<file path="config.mk">
export PLATFORM = asap7
export DESIGN_NAME = atm_transaction_flat
export DESIGN_NICKNAME = d
export VERILOG_FILES = /design/src/rtl/atm_transaction_if.sv /design/src/rtl/atm_transaction.sv /design/src/flat_wrapper.sv
export SDC_FILE = /design/constraint.sdc
export NUM_CORES = 1
export LEC_CHECK = 0
export BUFFER_PORTS_ARGS = -buffer_cell BUFx2_ASAP7_75t_R
export CAP_MARGIN = 15
export CORE_MARGIN = 1
export CORE_UTILIZATION = 36
export CORNER = WC
export DETAILED_ROUTE_END_ITERATION = 10
export MAX_ROUTING_LAYER = M5
export PLACE_DENSITY = 0.63
export SKIP_CTS_REPAIR_TIMING = 1
export SYNTH_ARGS = -nofsm -noshare
export SYNTH_HDL_FRONTEND = slang
export SYNTH_SLANG_ARGS = --single-unit
</file>
<file path="constraint.sdc">
# times in ps, capacitances in fF
create_clock -name clk -period 1270 [get_ports clk]
set_input_delay 63.5 -clock clk [delete_from_list [all_inputs] [get_ports clk]]
set_output_delay 63.5 -clock clk [all_outputs]
set_load 5 [all_outputs]
</file>
<file path="src/rtl/atm_transaction_if.sv">
// rtl/atm_transaction_if.sv - Card-handling / front-panel bus for the ATM transaction engine
interface atm_transaction_if #(
    parameter int balance_width = 20
);
    logic                     auth_ok;
    logic [balance_width-1:0] balance;
    logic                     card_out;
    logic                     op_start;
    logic [1:0]               op_sel;
    logic [balance_width-1:0] amount;
    logic                     op_done;
    logic [balance_width-1:0] updated_balance;
    logic                     insufficient;
    logic                     limit_err;
    logic                     op_err;
    logic                     busy;
    logic                     session_active;
    logic                     timeout;

    modport master (
        output auth_ok, balance, card_out, op_start, op_sel, amount,
        input  op_done, updated_balance, insufficient, limit_err, op_err,
               busy, session_active, timeout
    );

    modport slave (
        input  auth_ok, balance, card_out, op_start, op_sel, amount,
        output op_done, updated_balance, insufficient, limit_err, op_err,
               busy, session_active, timeout
    );
endinterface

</file>
<file path="src/rtl/atm_transaction.sv">
// rtl/atm_transaction.sv - Session transaction engine: inquiry/withdraw/deposit with limit and idle timeout
module atm_transaction #(
    parameter int balance_width  = 20,
    parameter int max_withdraw   = 5000,
    parameter int timeout_cycles = 1000
) (
    input  logic              clk,
    input  logic              rst,
    atm_transaction_if.slave  bus
);
    localparam int W  = balance_width;
    localparam int CW = $clog2(timeout_cycles);
    localparam logic [CW-1:0] IDLE_LAST = CW'(timeout_cycles - 1);
    localparam logic [W:0]    MAXW      = (W + 1)'(max_withdraw);

    typedef enum logic [1:0] {S_IDLE, S_READY, S_EXEC} state_t;

    state_t         r_state;
    logic [W-1:0]   r_bal;
    logic [W-1:0]   r_sess_total;
    logic [CW-1:0]  r_idle_cnt;
    logic [1:0]     r_op_sel;
    logic [W-1:0]   r_amount;
    logic           r_op_done;
    logic [W-1:0]   r_updated_balance;
    logic           r_insufficient;
    logic           r_limit_err;
    logic           r_op_err;
    logic           r_timeout;

    // Sums are one bit wider so the limit and overflow checks see the carry
    logic [W:0]     w_wd_sum;
    logic [W:0]     w_dep_sum;
    logic [W-1:0]   w_new_bal;
    logic           w_insufficient;
    logic           w_limit_err;
    logic           w_op_err;
    logic           w_wd_commit;

    assign w_wd_sum  = {1'b0, r_sess_total} + {1'b0, r_amount};
    assign w_dep_sum = {1'b0, r_bal} + {1'b0, r_amount};

    always_comb begin
        w_new_bal      = r_bal;
        w_insufficient = 1'b0;
        w_limit_err    = 1'b0;
        w_op_err       = 1'b0;
        w_wd_commit    = 1'b0;
        case (r_op_sel)
            2'b00: ;
            2'b01: begin
                if (r_amount > r_bal) begin
                    w_insufficient = 1'b1;
                end else if (w_wd_sum > MAXW) begin
                    w_limit_err = 1'b1;
                end else begin
                    w_new_bal   = r_bal - r_amount;
                    w_wd_commit = 1'b1;
                end
            end
            2'b10: begin
                if (w_dep_sum[W]) begin
                    w_limit_err = 1'b1;
                end else begin
                    w_new_bal = w_dep_sum[W-1:0];
                end
            end
            default: w_op_err = 1'b1;
        endcase
    end

    always_ff @(posedge clk or negedge rst) begin
        if (!rst) begin
            r_state           <= S_IDLE;
            r_bal             <= '0;
            r_sess_total      <= '0;
            r_idle_cnt        <= '0;
            r_op_sel          <= 2'b00;
            r_amount          <= '0;
            r_op_done         <= 1'b0;
            r_updated_balance <= '0;
            r_insufficient    <= 1'b0;
            r_limit_err       <= 1'b0;
            r_op_err          <= 1'b0;
            r_timeout         <= 1'b0;
        end else begin
            r_op_done      <= 1'b0;
            r_insufficient <= 1'b0;
            r_limit_err    <= 1'b0;
            r_op_err       <= 1'b0;
            r_timeout      <= 1'b0;
            case (r_state)
                S_IDLE: begin
                    if (bus.auth_ok && !bus.card_out) begin
                        r_bal        <= bus.balance;
                        r_sess_total <= '0;
                        r_idle_cnt   <= '0;
                        r_state      <= S_READY;
                    end
                end
                S_READY: begin
                    if (bus.card_out) begin
                        r_state <= S_IDLE;
                    end else if (bus.op_start) begin
                        r_op_sel   <= bus.op_sel;
                        r_amount   <= bus.amount;
                        r_idle_cnt <= '0;
                        r_state    <= S_EXEC;
                    end else if (r_idle_cnt == IDLE_LAST) begin
                        r_timeout <= 1'b1;
                        r_state   <= S_IDLE;
                    end else begin
                        r_idle_cnt <= r_idle_cnt + 1'b1;
                    end
                end
                S_EXEC: begin
                    if (bus.card_out) begin
                        r_state <= S_IDLE;
                    end else begin
                        r_op_done         <= 1'b1;
                        r_updated_balance <= w_new_bal;
                        r_bal             <= w_new_bal;
                        r_insufficient    <= w_insufficient;
                        r_limit_err       <= w_limit_err;
                        r_op_err          <= w_op_err;
                        if (w_wd_commit) begin
                            r_sess_total <= w_wd_sum[W-1:0];
                        end
                        r_state <= S_READY;
                    end
                end
                default: r_state <= S_IDLE;
            endcase
        end
    end

    assign bus.op_done         = r_op_done;
    assign bus.updated_balance = r_updated_balance;
    assign bus.insufficient    = r_insufficient;
    assign bus.limit_err       = r_limit_err;
    assign bus.op_err          = r_op_err;
    assign bus.timeout         = r_timeout;
    assign bus.busy            = (r_state == S_EXEC);
    assign bus.session_active  = (r_state != S_IDLE);
endmodule

</file>
<file path="src/flat_wrapper.sv">
// flat-port wrapper written by rule: the top's interface ports become plain ports
module atm_transaction_flat 
#(
    parameter int balance_width  = 20,
    parameter int max_withdraw   = 5000,
    parameter int timeout_cycles = 1000
)
  (clk, rst, bus_auth_ok, bus_balance, bus_card_out, bus_op_start, bus_op_sel, bus_amount, bus_op_done, bus_updated_balance, bus_insufficient, bus_limit_err, bus_op_err, bus_busy, bus_session_active, bus_timeout);
  atm_transaction_if #(.balance_width(balance_width)) bus_i ();
  input  logic clk;
  input  logic rst;
  input wire logic [$bits(bus_i.auth_ok)-1:0] bus_auth_ok;
  input wire logic [$bits(bus_i.balance)-1:0] bus_balance;
  input wire logic [$bits(bus_i.card_out)-1:0] bus_card_out;
  input wire logic [$bits(bus_i.op_start)-1:0] bus_op_start;
  input wire logic [$bits(bus_i.op_sel)-1:0] bus_op_sel;
  input wire logic [$bits(bus_i.amount)-1:0] bus_amount;
  output wire logic [$bits(bus_i.op_done)-1:0] bus_op_done;
  output wire logic [$bits(bus_i.updated_balance)-1:0] bus_updated_balance;
  output wire logic [$bits(bus_i.insufficient)-1:0] bus_insufficient;
  output wire logic [$bits(bus_i.limit_err)-1:0] bus_limit_err;
  output wire logic [$bits(bus_i.op_err)-1:0] bus_op_err;
  output wire logic [$bits(bus_i.busy)-1:0] bus_busy;
  output wire logic [$bits(bus_i.session_active)-1:0] bus_session_active;
  output wire logic [$bits(bus_i.timeout)-1:0] bus_timeout;
  assign bus_i.auth_ok = bus_auth_ok;
  assign bus_i.balance = bus_balance;
  assign bus_i.card_out = bus_card_out;
  assign bus_i.op_start = bus_op_start;
  assign bus_i.op_sel = bus_op_sel;
  assign bus_i.amount = bus_amount;
  assign bus_op_done = bus_i.op_done;
  assign bus_updated_balance = bus_i.updated_balance;
  assign bus_insufficient = bus_i.insufficient;
  assign bus_limit_err = bus_i.limit_err;
  assign bus_op_err = bus_i.op_err;
  assign bus_busy = bus_i.busy;
  assign bus_session_active = bus_i.session_active;
  assign bus_timeout = bus_i.timeout;
  atm_transaction #(.balance_width(balance_width), .max_withdraw(max_withdraw), .timeout_cycles(timeout_cycles)) u_core (.clk(clk), .rst(rst), .bus(bus_i));
endmodule
</file>
Word level (Yosys, flattened, before mapping):

Index checks and enable logic that the tools add are counted.

* register bits: 99
* output and inout port bits: 27

* $add $sub $neg: 4
* $lt $le $gt $ge: 2
* equality and inequality tests: 11
* mux-type cells: 44
* bitwise operators: 1
* reductions and logical operators: 14

Operator list (count)
* two-way mux 20 bit: 8
* case mux 20 bit (2 select lines): 3
* adder 20 x 20 -> 21 bit: 2
* two-way mux 10 bit: 4
* two-way mux 1 bit: 22
* greater-than comparator 21 x 13 -> 1 bit (second input constant): 1
* greater-than comparator 20 bit: 1
* case mux 10 bit (2 select lines): 1
* subtractor 20 bit: 1
* adder 10 x 1 -> 10 bit (second input constant): 1
* == test 10 bit (second input constant): 1
* two-way mux 2 bit: 4
* AND reduction 4 bit: 2
* case mux 2 bit (3 select lines): 1
* AND reduction 3 bit: 2
* nonzero test 2 bit: 3
* == test 2 x 1 -> 1 bit (second input constant): 2
* == test 2 bit (second input constant): 2
* logical NOT 2 bit: 2
* inequality test 2 x 1 -> 1 bit (second input constant): 2
* inequality test 2 bit (second input constant): 2
* inequality test 4 x 3 -> 1 bit (second input constant): 1
* AND reduction 2 bit: 2
* inequality test 3 bit (second input constant): 1
* other kinds (5): 5

Logic depth before layout (Yosys ltp):

Gate-level depths: netlist (run 1).

* depth after elaboration: 8
* gate-level depth with buffers: 20
* gate-level depth less buffers: 14

Least setup slack after synthesis (run 1):

Ideal clock, no wire load.

* path kind: register to register
* start point: reg u_core.r_amount[0]
* end point: reg u_core.r_sess_total[12]
* setup time: 40.2 ps
* data arrival time: 850.1 ps
* data required time: 1229.8 ps
* slack: 379.7 ps
* cell stages (with the launch flop): 21
* buffers on the path: 8
* period minus slack after synthesis: 890.3 ps
* cells stage by stage: DFFASRHQNx1 -> BUFx3 -> OR2x2 -> BUFx2 -> FAx1 -> INVx1 -> AO221x1 -> BUFx2 -> AOI211x1 -> OR3x1 -> BUFx3 -> XNOR2x2 -> OA211x2 -> OA211x2 -> BUFx3 -> AND3x1 -> BUFx6f -> OA21x2 -> BUFx3 -> BUFx4f -> OAI21x1

* longest elaborated chain between the ends: 7

RTL lines
* from (decl): line atm_transaction.sv:23 `logic [W-1:0] r_amount;`
* from (signal assigned): line atm_transaction.sv:106 `r_amount <= bus.amount;`
* adder 20 x 20 -> 21 bit: line atm_transaction.sv:40 `assign w_wd_sum = {1'b0, r_sess_total} + {1'b0, r_amount};`
* greater-than comparator 21 x 13 -> 1 bit: line atm_transaction.sv:54 `end else if (w_wd_sum > MAXW) begin`
* two-way mux 1 bit: line atm_transaction.sv:54
* two-way mux 1 bit: line atm_transaction.sv:52 `if (r_amount > r_bal) begin`
* two-way mux 1 bit: line atm_transaction.sv:49 `case (r_op_sel)`
* inequality test 2 x 1 -> 1 bit (no line)
* AND reduction 4 bit (no line)
* to (signal assigned): line atm_transaction.sv:127 `r_sess_total <= w_wd_sum[W-1:0];`
* to (decl): line atm_transaction.sv:20 `logic [W-1:0] r_sess_total;`

Several ways; a longest one is shown, not always the timed one. The select of a mux whose other input is x is not followed.
A chain may end at the register's enable or synchronous reset.

Worst setup path in the final report (run 1):

* start point: reg u_core.r_amount[6]
* end point: reg u_core.r_sess_total[6]

The elaborated chain is that of the path after synthesis.

==> metrics.txt, run 1 <==
RSZ-0062 raised after global routing false; Max Clk Rate 974 MHz; outcome completed; Vias/cell 7.50; vias in the first global route a little under 9,000; num rows 71; clock-pin slew on the worst setup and hold paths 53 ps; overall power 437 uW; combinational group share of total power 0.640; Post-DP Area ~140 um^2; die area 455 um^2; drt drc 0; commonest non-fill, non-tap cell in the layout BUFx2; Gate Count Post-Synth roughly 1,000; initial core utilization 0.364; P_int approximately 240 uW; post-synthesis average cell area ~0.13 um^2; Core Region 370 um^2; startpoint types flip-flop; final hold viol count 0; GRT Residual Overflow 0; share of the synthesized area in the top cell type 0.279; WS Path Type reg2reg; post-route ant nets 0; Layout area overhead 10.9%; routability cong. roughly 0.66; clock sinks 99; Synth async-reset ratio 1.00; Layout Cells excl Fill 1,347; register share of total power 0.261; critical path peak fanout 15; R2R Setup Slk 243 ps; Final HPWL DP 2380 um; # fillers 1,874; largest net degree at the start of global routing 56; commonest cells after routing, fill and taps aside BUFx2, DFFASRHQNx1, TIEHIx1; worst skew pair latency 109 ps; fin crit period 1027 ps; CTS root buf BUFx4; CTS tree built; H-tree depth 3; Max IR drop VDD approximately 780 uV; leading area contributor after synthesis DFFASRHQNx1; GRT M2 Usage 0.202; Synth cell types 43; M4 Track Usage GR 0.0184; net load switching power 193 uW; Critical Path RT roughly 1300 ps; Worst Path Arrival 1106 ps; final setup TNS 0 ps; WL final around 3100 um; TritonCTS Buffers 9; final setup vio count 0; Final Max Tran Viols 0; Final #Nets about 1,300; io pins 74; Pleak 1430 nW; clock share of power 0.099; port buffer count 73; fin area about 150 um^2; Synth Cell Area 135 um^2; Seq cells post-synth 99; MaxCap Viol Count 0; number of synthesis warnings 1; final worst path period share 0.809; 1st-pass router iterations 4; Total GRT Usage 0.107; Seq/Total Area, Yosys 0.279; GRT M3 Usage 0.159; first-pass GRT wire length 4740 um; 1st-iter DRT viols 320; synth top area cells DFFASRHQNx1, XNOR2x2, AO21x1, XOR2x2, OA21x2; most used routing layer M2; Die W 21.3 um; DR WL/cell 2.32 um; clock skew about 11 ps; antenna cells 0; share of layout cells above drive strength 1 0.417; Slew @ Worst Pin 246 ps; CP Capture Type flip-flop; min-delay worst type in2reg; pwr dens 2930 mW/mm^2; vias post-DR 10,100; chip height 21.3 um; Slew HR 0.232; dpl cells 1,278; Net Sw Frac 0.442; CTS Buffer Depth 2; prevailing post-synth register cell DFFASRHQNx1
## per-layer routing
metal	vias to the layer above	share of wire	wire, um
M4	63	0.068	211
M3	455	0.49	1530
M1	3817	-	-
M5	0	0.020	64
M2	5762	0.42	1310
M6	0	0	0
M7	-	0	0
## flip-flops by register name (all words and copies together) (netlist names)
name                        cells
u_core.r_state                  2
u_core.r_bal                   20
u_core.bus.timeout              1
u_core.bus.updated_balance     20
u_core.r_sess_total            20
u_core.r_idle_cnt              10
u_core.bus.limit_err            1
u_core.bus.insufficient         1
u_core.bus.op_done              1
u_core.bus.op_err               1
u_core.r_op_sel                 2
u_core.r_amount                20
## power by group through the flow
stage / registers, mW / logic [mW] / clock network [mW]
detailed placement: 0.116 / 0.275 / 0
global placement: 0.116 / 0.275 / 0
floorplan: 0.0950 / 0.265 / 0
CTS: 0.114 / 0.276 / 0.0446
global route: 0.116 / 0.291 / 0.0468
finish: 0.114 / 0.280 / 0.0435
## worst max-delay path, cell delays in order, from the launching register on
cell and delay, ps:
DFFASRHQNx1 172, XNOR2x1 77, OR4x1 72, OA211x2 65, OA211x2 58, OA211x2 54
OR4x1 67, AOI211x1 78, AND3x1 142, OAI21x1 116, AND2x2 69, AOI21x1 19
## per-stage QoR
stage | utilization | setup slack, ps | hold WS (ps)
2_1_floorplan | - | 380 | 35.3
3_3_place_gp | 0.388 | 273 | 84.1
3_5_place_dp | 0.388 | 249 | 85.5
4_1_cts | 0.394 | 239 | -31.1
5_1_grt | 0.404 | 198 | 0.0867
6_report | 0.404 | 243 | 9.97
## cells in the mapped netlist, types with 4 or more instances
master / instances
AO221x1: 12
AND4x1: 10
OA211x2: 40
NOR3x1: 4
DFFASRHQNx1: 99
AO211x2: 4
XNOR2x2: 63
OA22x2: 9
BUFx4f: 4
AOI22x1: 10
AOI21x1: 23
XNOR2x1: 6
NAND3x1: 5
MAJx2: 34
AO21x1: 76
AO32x1: 6
INVx1: 93
OR3x1: 48
AND2x2: 55
AND3x1: 36
NAND2x1: 49
OR5x1: 6
OR4x1: 26
BUFx3: 10
OA21x2: 50
AO22x1: 4
OA31x2: 8
XOR2x2: 34
AOI211x1: 18
OR2x2: 45
BUFx2: 57
NOR2x1: 43
OAI21x1: 20
## cell type report
cell class | instances | area, um^2 | share of cell area
Timing Repair Buffer | 135 | 9.91 | 0.0664
Sequential cell | 99 | 37.5 | 0.251
Tap cell | 142 | 4.14 | 0.0277
Inverter | 93 | 4.07 | 0.0272
Multi-Input combinational cell | 763 | 87.2 | 0.584
Clock inverter | 7 | 1.25 | 0.00839
Tie cell | 99 | 4.33 | 0.0290
Clock buffer | 9 | 0.919 | 0.00615
## cell families after synthesis
group	count (synthesis)	synth area share
adder cells (fa/ha/maj)	37	0.0377
AO/OA/AOI/OAI	294	0.263
XOR/XNOR	103	0.123
flip-flops	99	0.279
buffers and inverters	166	0.0732
other	1	0.000325
AND/OR/NAND/NOR	329	0.224
## final timing paths
check,endpoint,startpoint,cells after the start
worst min register to register,u_core.bus.updated_balance[16],u_core.bus.updated_balance[16],1
worst max register to register,u_core.r_sess_total[6],u_core.r_amount[6],11
worst min-delay path,u_core.r_bal[8],bus_balance[8],4
min in group asynchronous,u_core.r_sess_total[5],rst,3
worst max-delay path,u_core.r_sess_total[6],u_core.r_amount[6],11
max in group asynchronous,u_core.bus.updated_balance[19],rst,4
No activity file was read; power rests on OpenSTA's default activity.
==> run 2: changes to the inputs <==
==> constraint.sdc (replaced) <==
# times in ps, capacitances in fF
create_clock -name clk -period 1018 [get_ports clk]
set_input_delay 50.9 -clock clk [delete_from_list [all_inputs] [get_ports clk]]
set_output_delay 50.9 -clock clk [all_outputs]
set_load 5 [all_outputs]
==> metrics.txt, run 2 (synthesized netlist as in run 1, its figures left out) <==
CTS root buf BUFx4; chip height 21.3 um (unchanged); antenna cells 0 (unchanged); worst skew pair latency 109 ps (about the same); share of layout cells above drive strength 1 0.429 (+0.0114); Total GRT Usage 0.108 (+0.00155); MaxCap Viol Count 0 (unchanged); DR WL/cell 2.30 um (-0.55%); Die W 21.3 um (unchanged); Pleak 1460 nW (+2.0%); num rows 71 (unchanged); commonest cells after routing, fill and taps aside BUFx2, DFFASRHQNx1, TIEHIx1; final setup TNS 0 ps (unchanged); final hold viol count 0 (unchanged); WL final 3160 um (+1.2%); io pins 74 (unchanged); Layout Utilization 0.410 (+0.00568); hold slack 12.7 ps (+2.72 ps); dpl cells 1,293 (+1.2%); first-pass GRT wire length 4800 um (+1.3%); worst path cell trace OR2x2, FAx1, INVx1, AO221x1, AOI211x1, OR3x1, XNOR2x2, OA211x2, OA211x2, AND3x1, BUFx2, OR2x2, OA211x2, AOI211x1; routability cong. 0.655 (-0.62%); vias post-DR 10,100 (+0.26%); clock skew 10.3 ps (-0.555 ps); commonest non-fill, non-tap cell in the layout BUFx2; Worst Path Arrival 1010 ps (-96 ps); M4 Track Usage GR 0.0198 (+0.00136); crit path from u_core.r_sess_total[0]; Slew HR 0.228 (-0.00348); H-tree depth 3 (unchanged); Max IR drop VDD 942 uV (+21%); Reg2Reg Launch Point u_core.r_sess_total[0]; slowest CP cell DFFASRHQNx1; final setup vio count 0 (unchanged); clock-pin slew on the worst setup and hold paths 51 ps (-2 ps); largest net degree at the start of global routing 59 (+5.4%); Final HPWL DP 2410 um (+1.7%); critical path peak fanout 10 (-5); most used routing layer M2; Critical Path RT 1090 ps (-259 ps); pwr dens 3640 mW/mm^2 (+24%); port buffer count 73 (unchanged); R2R Setup Slk 80 ps (-164 ps); CP Capture Type flip-flop; worst r2r path cells 14 (+3); post-route ant nets 0 (unchanged); min-delay worst type in2reg; startpoint types flip-flop; outcome completed; GRT Residual Overflow 0 (unchanged); fin crit period 938 ps (-88.4 ps); max incr delay on CP 123 ps (-49 ps); vias in the first global route 8,924 (+2.1%); Final #Nets 1,274 (+1.9%); most used cell, CP OA211x2; worst r2r dst u_core.r_bal[11]; GRT M3 Usage 0.167 (+0.00760); Critical Path End u_core.r_bal[11]; sequential cell area 37.5 um^2 (unchanged); Vias/cell 7.38 (-1.5%); Core Region 370 um^2 (unchanged); 1st-iter DRT viols 213 (-33%); GRT M2 Usage 0.200 (-0.00177); drt drc 0 (unchanged); Layout area overhead 12.5%; Max Clk Rate 1070 MHz (+9.4%); # fillers 1,874 (unchanged); final worst path period share 0.922 (+0.113); initial core utilization 0.364 (unchanged); CTS tree built; WS Path Type reg2reg; clock sinks 99 (unchanged); Final Max Tran Viols 0 (unchanged); Layout Cells excl Fill 1,371 (+1.8%); Multi-input gate area 87.2 um^2 (unchanged); die area 455 um^2 (unchanged); CTS Buffer Depth 2 (unchanged); TritonCTS Buffers 9 (unchanged); 1st-pass router iterations 4 (unchanged); Slew @ Worst Pin 247 ps (+1.11 ps); overall power 551 uW (+26%); RSZ-0062 raised after global routing false
[run 2: cell count changes in the layout (fill, tap and decap cells not counted)]
cell          before  now
BUFx2            133  156
INVx3              2    0
CKINVDCx6p67       2    0
INVx8              2    1
BUFx10             0    1
INVx5              0    1
CKINVDCx8          0    1
CKINVDCx5p33       0    2
BUFx6f             0    1
[run 2: worst min path at each step]
stage                                   from                             to  slack, ps  cells after the start
6_report                        bus_card_out             u_core.bus.timeout         13                      4
4_1_cts                         bus_card_out              u_core.r_state[0]        -43                      2
2_1_floorplan                            rst        u_core.bus.insufficient         23                      0
5_1_grt                         bus_card_out             u_core.bus.timeout          3                      4
3_5_place_dp   u_core.bus.updated_balance[8]  u_core.bus.updated_balance[8]         85                      1
3_3_place_gp            u_core.r_idle_cnt[2]           u_core.r_idle_cnt[2]         85                      1
[run 2: worst max-delay path, delay by kind of cell (launching register included)]
kind | cells | cell delay [ps]
XOR/XNOR | 1 | 72
flip-flops | 1 | 123
adder cells (fa/ha/maj) | 1 | 44
buffers and inverters | 2 | 95
AO/OA/AOI/OAI | 6 | 332
AND/OR/NAND/NOR | 4 | 230
[run 2: per-layer routing]
| layer | up-vias | routed length (um) |
|---|---|---|
| M1 | 3863 | - |
| M7 | - | 0 |
| M5 | 0 | 57 |
| M3 | 455 | 1570 |
| M4 | 64 | 236 |
| M2 | 5741 | 1300 |
| M6 | 0 | 0 |
[run 2: metrics by stage]
step	instance area [um^2]	worst slack [ps]
global placement	144	110
global route	151	42.2
floorplan	139	128
detailed placement	144	96.6
CTS	147	84.0
finish	151	79.6
[run 2: area by class of cell]
class,instances,share of cell area
multi-input combinational,763,0.576
sequential,99,0.248
timing repair buffer,159,0.0775
tie,99,0.0286
tap,142,0.0273
clock buffer,10,0.00741
inverter,93,0.0269
clock inverter,6,0.00876
[run 2: power by group]
part	leakage (nW)	switching (mW)	total, mW	internal, mW
combinational	1200	0.171	0.360	0.187
clock	32.4	0.0369	0.0567	0.0198
sequential	228	0.0342	0.135	0.100
==> run 3: changes to the inputs <==
--- a/config.mk
+++ b/config.mk
@@ -10,10 +10,12 @@
 export CORE_MARGIN = 1
 export CORE_UTILIZATION = 36
 export CORNER = WC
+export CTS_BUF_LIST = BUFx8_ASAP7_75t_R
 export DETAILED_ROUTE_END_ITERATION = 10
 export MAX_ROUTING_LAYER = M5
 export PLACE_DENSITY = 0.63
 export SKIP_CTS_REPAIR_TIMING = 1
+export SLEW_MARGIN = 20
 export SYNTH_ARGS = -nofsm -noshare
 export SYNTH_HDL_FRONTEND = slang
 export SYNTH_SLANG_ARGS = --single-unit
==> metrics.txt, run 3 (synthesized netlist as in run 1, its figures left out) <==
Total GRT Usage 0.108 (about the same); outcome completed; most used cell, CP OA211x2; Max IR drop VDD 1050 uV (+11%); DR WL/cell 2.34 um (+1.5%); GRT Residual Overflow 0 (unchanged); slowest CP cell DFFASRHQNx1; hold slack 7.27 ps (-5.41 ps); RSZ-0062 raised after global routing false; commonest non-fill, non-tap cell in the layout BUFx2; overall power 559 uW (+1.3%); Final #Nets 1,237 (-2.9%); critical path peak fanout 10 (unchanged); clock sinks 99 (unchanged); Layout area overhead 10.9%; Slew HR 0.290 (+0.0621); Crit. path cell count 14 (unchanged); Worst Path Arrival 980 ps (-31 ps); initial core utilization 0.364 (unchanged); Core Region 370 um^2 (unchanged); share of layout cells above drive strength 1 0.411 (-0.0177); M4 Track Usage GR 0.0165 (-0.00333); worst r2r path cells 14 (unchanged); routability cong. 0.655 (unchanged); num rows 71 (unchanged); CP delay by family, top compound AO/OA/AOI/OAI gates; CTS tree built; CTS root buf BUFx8; GRT M2 Usage 0.201 (+0.000709); sequential cell area 37.5 um^2 (unchanged); Final Max Tran Viols 0 (unchanged); worst skew pair latency 85 ps (-23 ps); final setup TNS 0 ps (unchanged); TritonCTS Buffers 9 (unchanged); chip height 21.3 um (unchanged); io pins 74 (unchanged); 1st-pass router iterations 4 (unchanged); Max Clk Rate 1070 MHz (+0.67%); CTS Buffer Depth 2 (unchanged); final worst path period share 0.916 (-0.00614); Pleak 1440 nW (-1.4%); final setup vio count 0 (unchanged); pwr dens 3740 mW/mm^2 (+2.8%); fin crit period 932 ps (-6.25 ps); commonest cells after routing, fill and taps aside BUFx2, DFFASRHQNx1, TIEHIx1; Critical Path RT 1066 ps (-24 ps); Slew @ Worst Pin 227 ps (-19.9 ps); GRT M3 Usage 0.167 (-0.000459); antenna cells 0 (unchanged); CP Capture Type flip-flop; WP buf/inv 2 (unchanged); vias in the first global route 8,940 (+0.18%); Die W 21.3 um (unchanged); WL final 3120 um (-1.2%); Vias/cell 7.47 (+1.1%); clock-pin slew on the worst setup and hold paths 32 ps (-19 ps); first-pass GRT wire length 4800 um (about the same); largest net degree at the start of global routing 59 (unchanged); min-delay worst type in2async; drt drc 0 (unchanged); clock skew 7.41 ps (-2.89 ps); port buffer count 73 (unchanged); worst path cell trace OR2x2, FAx1, INVx1, AO221x1, AOI211x1, OR3x1, XNOR2x2, OA211x2, OA211x2, AND3x1, BUFx2, OR2x2, OA211x2, AOI211x1; vias post-DR 9,961 (-1.6%); post-route ant nets 0 (unchanged); H-tree depth 3 (unchanged); WS Path Type reg2reg; max incr delay on CP 117 ps (-6 ps); final hold viol count 0 (unchanged); Final HPWL DP 2410 um (unchanged); startpoint types flip-flop; die area 455 um^2 (unchanged); # fillers 1,847 (-1.4%); most used routing layer M2; MaxCap Viol Count 0 (unchanged); 1st-iter DRT viols 226 (+6.1%); Multi-input gate area 87.2 um^2 (unchanged)
## run 3: cell types whose count changed in the layout (fill, tap and decap cells not counted), sizes merged
cell,delta
INV,+1
BUF,-38
## run 3: where the power goes
| part | switching [mW] | internal [mW] |
|---|---|---|
| sequential | 0.0342 | 0.101 |
| combinational | 0.171 | 0.186 |
| clock | 0.0377 | 0.0277 |
| total | 0.243 | 0.315 |
## run 3: through the flow
stage	cell area [um^2]	cells	setup WS, ps	util
6_report	149	1334	85.9	0.404
5_1_grt	149	1334	45.9	0.404
4_1_cts	147	1309	88.6	0.399
3_5_place_dp	144	1293	96.6	0.391
3_3_place_gp	144	1293	110	0.391
2_1_floorplan	139	1127	128	-
## run 3: worst register-to-register path, delay by kind of cell, from the launching register on
| kind | cells | stage delay, ps |
|---|---|---|
| adders and majority gates | 1 | 45 |
| and+or+nand+nor | 4 | 232 |
| buffers and inverters | 2 | 95 |
| DFF | 1 | 117 |
| AOI/OAI and AO/OA | 6 | 335 |
| xor gates and xnor gates | 1 | 73 |
## run 3: area by class of cell
cell class / instances / share of cell area
multi-input cells: 763 / 0.584
flip-flops and latches: 99 / 0.251
repair buffers: 122 / 0.0608
tie cells: 99 / 0.0290
well taps: 142 / 0.0277
inverters: 93 / 0.0272
clock buffers: 9 / 0.0105
clock inverters: 7 / 0.00927
## run 3: worst paths after layout
kind                                                   to  slack, ps                           from
setup / recovery                         u_core.r_bal[11]         86         u_core.r_sess_total[0]
min in group clk                       u_core.bus.timeout         13                   bus_op_start
setup reg to reg                         u_core.r_bal[11]         86         u_core.r_sess_total[0]
max in group asynchronous  u_core.bus.updated_balance[13]        809                            rst
hold / removal                       u_core.r_idle_cnt[6]          7                            rst
hold reg to reg             u_core.bus.updated_balance[8]         84  u_core.bus.updated_balance[8]
## run 3: layer usage
layer | share of wire | vias to the layer above | routed length [um]
M3 | 0.50 | 462 | 1550
M1 | - | 3789 | -
M2 | 0.41 | 5652 | 1290
M7 | 0 | - | 0
M6 | 0 | 0 | 0
M4 | 0.070 | 58 | 218
M5 | 0.020 | 0 | 64
